--- config.mk ---
export PLATFORM = asap7
export DESIGN_NAME = ir_sense_seq
export DESIGN_NICKNAME = d
export VERILOG_FILES = /design/src/rtl/ir_sense_seq.sv
export SDC_FILE = /design/constraint.sdc
export NUM_CORES = 1
export LEC_CHECK = 0
export ABC_AREA = 1
export BUFFER_PORTS_ARGS = -buffer_cell BUFx2_ASAP7_75t_R
export CAP_MARGIN = 20
export CORE_UTILIZATION = 45
export CORNER = TC
export DETAILED_ROUTE_END_ITERATION = 8
export PLACE_DENSITY = 0.71
export SYNTH_ARGS = -nofsm -noshare
export SYNTH_HDL_FRONTEND = slang
export SYNTH_SLANG_ARGS = --single-unit
--- constraint.sdc ---
# times in ps, capacitances in fF
create_clock -name clk -period 280 [get_ports clk]
set_clock_uncertainty 20 [all_clocks]
set_input_delay 56 -clock clk [delete_from_list [all_inputs] [get_ports clk]]
set_output_delay 56 -clock clk [all_outputs]
set_load 2 [all_outputs]
--- src/rtl/ir_sense_seq.sv ---
// Four-sensor IR reflectance sweep sequencer: lights each emitter, waits for it to
// settle, requests an A2D conversion on the matching channel and reports the result.
module ir_sense_seq #(
  parameter int SETTLE_CYC = 1024,
  parameter int CNV_TMO    = 255
) (
  input  logic        clk,
  input  logic        rst,
  input  logic        strt,
  input  logic [7:0]  duty_cfg,
  output logic [7:0]  ir_duty,
  output logic [3:0]  ir_en,
  output logic        cnv_req,
  output logic [1:0]  chnl,
  input  logic        cnv_done,
  input  logic [11:0] a2d_res,
  output logic [11:0] sens_val,
  output logic [1:0]  sens_idx,
  output logic        sens_vld,
  output logic        sweep_done,
  output logic        busy,
  output logic        tmo_err,
  output logic [2:0]  state_dbg
);

  localparam logic [2:0] S_IDLE   = 3'd0;
  localparam logic [2:0] S_SETTLE = 3'd1;
  localparam logic [2:0] S_REQ    = 3'd2;
  localparam logic [2:0] S_WAIT   = 3'd3;
  localparam logic [2:0] S_STORE  = 3'd4;

  localparam logic [15:0] SETTLE_LAST = 16'(SETTLE_CYC - 1);
  localparam logic [15:0] TMO_LAST    = 16'(CNV_TMO - 1);

  logic [2:0]  state;
  logic [1:0]  idx;
  logic [15:0] settle_cnt;
  logic [15:0] tmo_cnt;
  logic [7:0]  duty_q;

  // Handshake: cnv_req is a one-cycle request; cnv_done is a one-cycle strobe that is
  // only honoured in WAIT, where a2d_res is captured in the same cycle.
  always_ff @(posedge clk) begin
    if (rst) begin
      state      <= S_IDLE;
      idx        <= 2'd0;
      settle_cnt <= 16'd0;
      tmo_cnt    <= 16'd0;
      duty_q     <= 8'd0;
      sens_val   <= 12'd0;
      sens_idx   <= 2'd0;
      tmo_err    <= 1'b0;
    end else begin
      case (state)
        S_IDLE: begin
          if (strt) begin
            state      <= S_SETTLE;
            duty_q     <= duty_cfg;
            idx        <= 2'd0;
            tmo_err    <= 1'b0;
            settle_cnt <= 16'd0;
          end
        end
        S_SETTLE: begin
          if (settle_cnt == SETTLE_LAST) begin
            state      <= S_REQ;
            settle_cnt <= 16'd0;
          end else begin
            settle_cnt <= settle_cnt + 16'd1;
          end
        end
        S_REQ: begin
          state   <= S_WAIT;
          tmo_cnt <= 16'd0;
        end
        S_WAIT: begin
          // A strobe landing on the last allowed cycle still counts as a good result.
          if (cnv_done) begin
            sens_val <= a2d_res;
            sens_idx <= idx;
            state    <= S_STORE;
          end else if (tmo_cnt == TMO_LAST) begin
            sens_val <= 12'hFFF;
            sens_idx <= idx;
            tmo_err  <= 1'b1;
            state    <= S_STORE;
          end else begin
            tmo_cnt <= tmo_cnt + 16'd1;
          end
        end
        S_STORE: begin
          if (idx == 2'd3) begin
            state <= S_IDLE;
          end else begin
            idx        <= idx + 2'd1;
            settle_cnt <= 16'd0;
            state      <= S_SETTLE;
          end
        end
        default: state <= S_IDLE;
      endcase
    end
  end

  always_comb begin
    ir_en = 4'd0;
    if (state == S_SETTLE || state == S_REQ || state == S_WAIT)
      ir_en = 4'd1 << idx;
  end

  assign ir_duty    = (state == S_IDLE) ? 8'd0 : duty_q;
  assign cnv_req    = (state == S_REQ);
  assign chnl       = idx;
  assign sens_vld   = (state == S_STORE);
  assign sweep_done = (state == S_STORE) && (idx == 2'd3);
  assign busy       = (state != S_IDLE);
  assign state_dbg  = state;

endmodule

# == Word level (Yosys, flattened, before mapping) ==
# Index checks and enable logic that the tools add are counted.
# op_classes
add_sub_neg,3
n_eq_ne,14
n_shift,1
muxes,26
n_reduce_logical,17
# ops
op,n
$mux 16,5
$pmux 16 s3,1
$add 16x1->16 const B,2
$pmux 16 s2,1
$mux 12,2
$eq 16x10->1 const B,1
$eq 16x8->1 const B,1
$pmux 3 s5,1
$mux 3,4
$ne 2x2->1 const B,6
$reduce_and 3->1,4
$mux 2,4
$mux 8,1
$reduce_bool 2->1,4
$eq 3x2->1 const B,2
$reduce_bool 3->1,2
$mux 1,4
$mux 4,1
$pmux 2 s2,1
$reduce_and 2->1,2
$reduce_and 4->1,1
$shl 1x2->4 const A,1
$eq 3x1->1 const B,1
$eq 3x3->1 const B,1
other kinds (7),8
# word_totals
register_bits,60
elab_cells,69

# == Logic depth before layout (Yosys ltp) ==
# Gate-level depths: netlist of the first run.
# depth
ltp_word,4
depth_mapped,10
mapped_depth_nobuf,8

# == Worst setup path after synthesis of the first run ==
# OpenSTA, ideal clock, no wires.
# synth_path
kind,reg2reg
startpoint,reg settle_cnt[0]
endpoint,"reg state[0], in the netlist state_dbg[0]"
arrival_ps,259.9
setup_slack_ps,-20.7
stages_incl_launch_ff,9
path_cell_list,DFFHQNx1 > NOR2x1 > NAND2x1 > NOR2x1 > INVx1 > OAI21x1 > NAND2x1 > NOR2x1 > AOI21x1
# synth_via
elab_chain_len,3
# synth_lines
item,line,rtl
start: declaration,37,logic [15:0] settle_cnt;
start signal: assignment,69,settle_cnt <= settle_cnt + 16'd1;
$eq 16x10->1,65,if (settle_cnt == SETTLE_LAST) begin
$ne 2x2->1 (no source line),-,
$reduce_and 3->1 (no source line),-,
end signal: assignment,66,state <= S_REQ;
end signal: assignment,73,state <= S_WAIT;
end signal: assignment,81,state <= S_STORE;
end: declaration,35,logic [2:0] state;
# Every way passes these cells.
# A chain may end at the register's enable or synchronous reset.

# == Final worst setup path of the first run ==
# layout_path
startpoint,"reg state[1], in the netlist state_dbg[1]"
endpoint,out ir_en[0]
# layout_via
elab_chain_len,4
elab_cells_between_ends,6
classes_between,eq/ne (3); mux (1); reduce/logical (2)
# layout_lines
item,line,rtl
start signal: assignment,45,state <= S_IDLE;
start signal: assignment,57,state <= S_SETTLE;
start signal: assignment,66,
$eq 3x1->1 or $eq 3x2->1 (tied branches),107,if (state == S_SETTLE || state == S_REQ || state == S_WAIT)
$logic_or 1x1->1,107,
$logic_or 1x1->1 (*),107,
$mux 4 (*),107,
end: declaration,12,"output logic [3:0] ir_en,"
# Mark *: on every way between the ends. The rest lies on a longest branch, timed or not.

==> flow_summary.toml, run 1 <==
[logic_synthesis]
yosys_register_bits = 60
synth_simple_gate_area_share_pct = 31.1
yosys.area_share.xor_xnor_pct = 1.46
avgSynthCellArea_um2 = 0.116
syn-num-nets = 499
synth_cells = 475
synth.yosys.seq_area_share_pct = 31.8
synth.lib_cells_used.distinct = 28
post_synthesis_compound_gate_area_fraction_pct = 26.0
area_of_the_mapped_netlist_um2 = 55.1
synth-warning-count = 1
yosys.area_share.adder_pct = 0
synth_comb_area_leader = "simple AND/OR/NAND/NOR gates"

[timing]
rsz0062_at_grt = "yes"
post-route-min-period_ps = 318
final_critical_path_setup_slack_ps = -38.4
timing.final.setup_violations = 52
worst_slew_pin_slew_ps = 69.6
timing_hold_violations_final = 0
worst_slew_slack_as_a_fraction_of_its_limit_pct = 78.2
finalMaxSlewViolations = 0
maxClockFrequency_mhz = 3140
timing.setup.tns_ps = -726
final.period_utilization_pct = 114

[global_routing]
globalRouteTotalUtil_pct = 8.33
grt_pass1_wl_um = 1820
overflow = 0
grt_max_degree = 33
via_count_of_the_first_global_routing_pass = 4124

[layout]
antenna_cells = 0
layout-area-overhead-vs-synth_pct = 31.9
layout.cells.non_filler = 684
mostFrequentLayoutCell = "INVx1_ASAP7_75t_R"
layout_common_cells = "INVx1_ASAP7_75t_R, NAND2x1_ASAP7_75t_R, DFFHQNx1_ASAP7_75t_R, BUFx3_ASAP7_75t_R, AOI21x1_ASAP7_75t_R"
share_of_layout_cells_above_drive_strength_1_pct = 37.1
finish.net_count = 624

[outcome]
failing_checks = "negative setup slack"
status = "finished, violations left"

[critical_path]
worstSetupPathType = "flip-flop to output port"
cp-end-kind = "output port"
worstSetupStartpointType = "flip-flop"
critical_path_peak_fanout = 4
worst-r2r-setup-slack_ps = -13
required_time_of_the_critical_path_ps = 204
critical_path_arrival_ps = 242

[route]
drt_pre_antenna_iters = 3
wire_per_inst_um = 1.68
m3RoutedLength_um = 582
dr_total_vias = 4250
detailedRoute.firstIterationViolations = 38
wirelength_um = 1150
antenna_left = 0
viasPerCell = 6.21
detail_route.wirelength.m2_um = 438
route.detailed.drc = 0
m4_wirelength_um = 78

[pwr]
p_leak_nw = 74.7
power_uw = 656
power_density_nw_per_um2 = 9020
vdd.ir_drop.worst_mv = 5.33

[floorplan]
io-pin-count = 60
core_um2 = 119
die-area_um2 = 171
starting_density_of_the_core_pct = 46.3
die_h_um = 13.1
placement_rows = 40
die_width_um = 13.1

[placed_design]
placedCellCount = 634
port-buffer-count = 59
globalplace.congestion = 0.544
place_worst_setup_slack_ps = 7.90
place_hpwl_um = 815

[clock_tree]
numClockSinks = 60
clockRootBuffer = "BUFx4_ASAP7_75t_R"
number_of_buffers_inserted_during_clock_tree_synthesis = 9
cts_max_path_buffers = 2
clk_latency_ps = 63
cts_tree = "done"
h-tree-depth = 3
clk_pin_slew_ps = 21

[min_path]
worst_hold_path_type = "input port to flip-flop"

[job]
cap_viol_max_count = 0
==> layout make-up <==
class | count | area [um^2]
Clock buffer | 14 | 2.19
Clock inverter | 1 | 0.0729
Fill cell | 626 | 46.3
Inverter | 80 | 3.75
Multi-Input combinational cell | 318 | 34.1
Sequential cell | 60 | 17.5
Tap cell | 80 | 2.33
Timing Repair Buffer | 130 | 12.6
Timing Repair inverter | 1 | 0.117
==> report_power, final <==
group	internal, mW	switching (mW)
combinational	0.0636	0.0694
clock	0.155	0.0978
sequential	0.263	0.00730
total	0.481	0.175
==> what timing repair did <==
| item | CTS | global route |
|---|---|---|
| hold endpoints to repair | 0 | 3 |
| resized for setup | 42 | 42 |
| cloned | 1 | 5 |
| pin swaps | 17 | 32 |
| setup buffers | 9 | 19 |
| setup endpoints to repair | 16 | 69 |
| hold buffers | 0 | 3 |
==> worst max-delay path, cell delays in order (launching register included) <==
cell and delay, ps:
DFFHQNx1_ASAP7_75t_R 56, BUFx3_ASAP7_75t_R 26, NAND2x2_ASAP7_75t_R 14, BUFx6f_ASAP7_75t_R 21
AND2x4_ASAP7_75t_R 19, AND3x1_ASAP7_75t_R 23, BUFx3_ASAP7_75t_R 19
==> final timing paths <==
check               startpoint          end  cells after the start
setup reg to reg  state_dbg[1]  sens_val[2]                     12
hold reg to reg    sens_val[9]  sens_val[9]                      1
hold / removal     duty_cfg[0]    duty_q[0]                      2
setup / recovery  state_dbg[1]     ir_en[0]                      6
==> synthesized netlist by cell type (all sizes together) <==
cell type  count  area, um^2
BUF           20        1.75
OA21           6       0.612
OAI21         42        4.90
XOR2           5       0.802
AOI211         1       0.175
NOR3           3       0.481
DFFHQN        60        17.5
AND4           1       0.102
AOI21         51        5.95
NAND2         76        6.88
AND2          19        1.66
AND3          14        1.22
NAND3          7        1.12
OR3            7       0.612
OR4            2       0.204
INV           80        3.57
OA211         10        1.17
AO21          16        1.40
NOR2          54        4.84
OA22           1       0.146
==> cells by family (layout without fill, tap and decap cells) <==
| logic type | count (synthesis) | in the layout |
|---|---|---|
| buf+inv | 100 | 226 |
| compound gates | 127 | 128 |
| xor+xnor | 5 | 5 |
| flops | 60 | 60 |
| simple gates | 183 | 185 |
==> metal layers <==
metal / global-route usage [%] / part of all wire, % / vias to the layer above
M5: 4.06 / 4.6 / 0
M3: 17.2 / 51 / 176
M1: - / - / 1757
M2: 17.3 / 38 / 2269
M6: 0 / 0 / 0
M4: 2.14 / 6.8 / 48
M7: 0 / 0 / -
==> through the flow <==
stage,hold WS (ps),instance area (um^2),utilization [%]
floorplan,31.4,55.4,-
global placement,32.5,63.9,53.8
detailed placement,33.0,63.9,53.8
CTS,2.39,68.6,57.7
global route,0.439,72.7,61.1
finish,4.56,72.7,61.1
==> sequential cells by signal, summed over array words and instances, names as in the netlist <==
register	count
tmo_cnt	16
duty_q	8
sens_val	12
state_dbg	3
tmo_err	1
chnl	2
settle_cnt	16
sens_idx	2
Note: power is estimated with default switching activity, not from simulation.
==> inputs of run 2 (changes only) <==
- PLACE_DENSITY: 0.71 -> 0.69
- clock period: 280 -> 350 ps (I/O delays scaled with it)
==> run 2 against run 1 <==
The flow now finishes without violations. Sequential power is 20% lower. Power is 25% lower. Die area stayed put. Non-clock buffer count is 58 lower. Clock-buffer cell count is 2 higher. Final cell count is 8.9% lower.
==> flow_summary.toml, run 2 (synthesis results as in run 1) <==
[outcome]
status = "completed"

[timing]
post-route-min-period_ps = 340
worst_slew_slack_as_a_fraction_of_its_limit_pct = 61.0
worst_slew_pin_slew_ps = 125
timing.final.setup_violations = 0
final.period_utilization_pct = 97.0
timing_hold_violations_final = 0
maxClockFrequency_mhz = 2950
final_critical_path_setup_slack_ps = 10.5
finalMaxSlewViolations = 0
timing.setup.tns_ps = 0
hold-worst-slack_ps = 18.6

[clock_tree]
number_of_buffers_inserted_during_clock_tree_synthesis = 9
h-tree-depth = 3
cts_max_path_buffers = 2
clockRootBuffer = "BUFx4_ASAP7_75t_R"
cts_tree = "done"
clk_latency_ps = 62
numClockSinks = 60
post_cts_hold_buffers = 0
clk_pin_slew_ps = 21

[floorplan]
die_h_um = 13.1
placement_rows = 40
die_width_um = 13.1
die-area_um2 = 171
core_um2 = 119
starting_density_of_the_core_pct = 46.3
io-pin-count = 60

[placed_design]
dpl-instance-area_um2 = 60.9
place_hpwl_um = 767
placedCellCount = 604
globalplace.congestion = 0.536
port-buffer-count = 59
place_worst_setup_slack_ps = 35.0

[route]
m4_wirelength_um = 87
detail_route.wirelength.m2_um = 435
wirelength_um = 1030
route.detailed.drc = 0
wire_per_inst_um = 1.66
dr_total_vias = 3945
routed.top_layer = "M5"
drt_pre_antenna_iters = 4
detailedRoute.firstIterationViolations = 61
m3RoutedLength_um = 487
antenna_left = 0
viasPerCell = 6.33

[pwr]
p_leak_nw = 57.0
power_density_nw_per_um2 = 7670
vdd.ir_drop.worst_mv = 3.52
power_uw = 490

[global_routing]
globalRouteTotalUtil_pct = 7.82
via_count_of_the_first_global_routing_pass = 3820
overflow = 0
grt_max_degree = 33
grt_pass1_wl_um = 1720

[layout]
share_of_layout_cells_above_drive_strength_1_pct = 26.7
layout.cells.non_filler = 623
final_core_utilization_pct = 53.7
layout.cell_area.non_filler_um2 = 63.9
layout-area-overhead-vs-synth_pct = 16.0
mostFrequentLayoutCell = "INVx1_ASAP7_75t_R"
finish.net_count = 562
reg_top3 = "settle_cnt x16, tmo_cnt x16, sens_val x12"
layout_common_cells = "INVx1_ASAP7_75t_R, NAND2x1_ASAP7_75t_R, DFFHQNx1_ASAP7_75t_R, BUFx2_ASAP7_75t_R"
antenna_cells = 0

[critical_path]
worstSetupPathType = "flip-flop to output port"
cp-end-kind = "output port"
critical_path_arrival_ps = 250
worstSetupStartpointType = "flip-flop"
reg2regPathDepth = 7
required_time_of_the_critical_path_ps = 260
critical_path_peak_fanout = 10

[job]
cap_viol_max_count = 0

[min_path]
hold-path-cell-count = 2
worst_hold_path_type = "input port to flip-flop"
-- run 2: cell types whose count changed in the layout (fill, tap and decap cells not counted), sizes merged --
cell,change
OA21,-1
NAND2,-1
AND2,-1
BUF,-56
INV,-2
-- run 2: where the power goes --
| group | leakage (nW) | internal, mW | switching, mW |
|---|---|---|---|
| Clock | 3.12 | 0.126 | 0.0765 |
| Sequential | 13.4 | 0.210 | 0.00527 |
| Combinational | 40.5 | 0.0277 | 0.0446 |
| Total | 57.0 | 0.364 | 0.126 |
-- run 2: cell type report --
| type | count | area [um^2] |
|---|---|---|
| fillers | 647 | 55.1 |
| well taps | 80 | 2.33 |
| inverters | 80 | 3.57 |
| repair buffers | 72 | 5.67 |
| flip-flops and latches | 60 | 17.5 |
| clock buffers | 16 | 2.32 |
| multi-input cells | 315 | 32.5 |
-- run 2: critical path: stages, from the launching register on --
cell,delay (ps)
DFFHQNx2_ASAP7_75t_R,79
NAND2x2_ASAP7_75t_R,27
NOR2x2_ASAP7_75t_R,18
BUFx6f_ASAP7_75t_R,28
NOR2x1_ASAP7_75t_R,12
BUFx2_ASAP7_75t_R,22
-- run 2: layer usage --
layer / up-vias / track usage (%)
M1: 1630 / -
M2: 2092 / 17.5
M3: 189 / 15.5
M4: 34 / 2.79
M5: 0 / 2.48
M6: 0 / 0
M7: - / 0
-- run 2: final timing paths --
kind / endpoint / slack, ps / start
worst max-delay path: ir_duty[2] / 10 / state_dbg[1]
worst min-delay path: duty_q[3] / 19 / duty_cfg[3]
worst max register to register: tmo_cnt[8] / 35 / tmo_cnt[2]
worst min register to register: sens_val[8] / 32 / sens_val[8]
-- run 2: repair_timing --
item | 4_1_cts | 5_1_grt
setup buffers | 3 | 0
gates resized for setup | 7 | 9
pin swaps | 1 | 0
setup endpoints to repair | 14 | 14
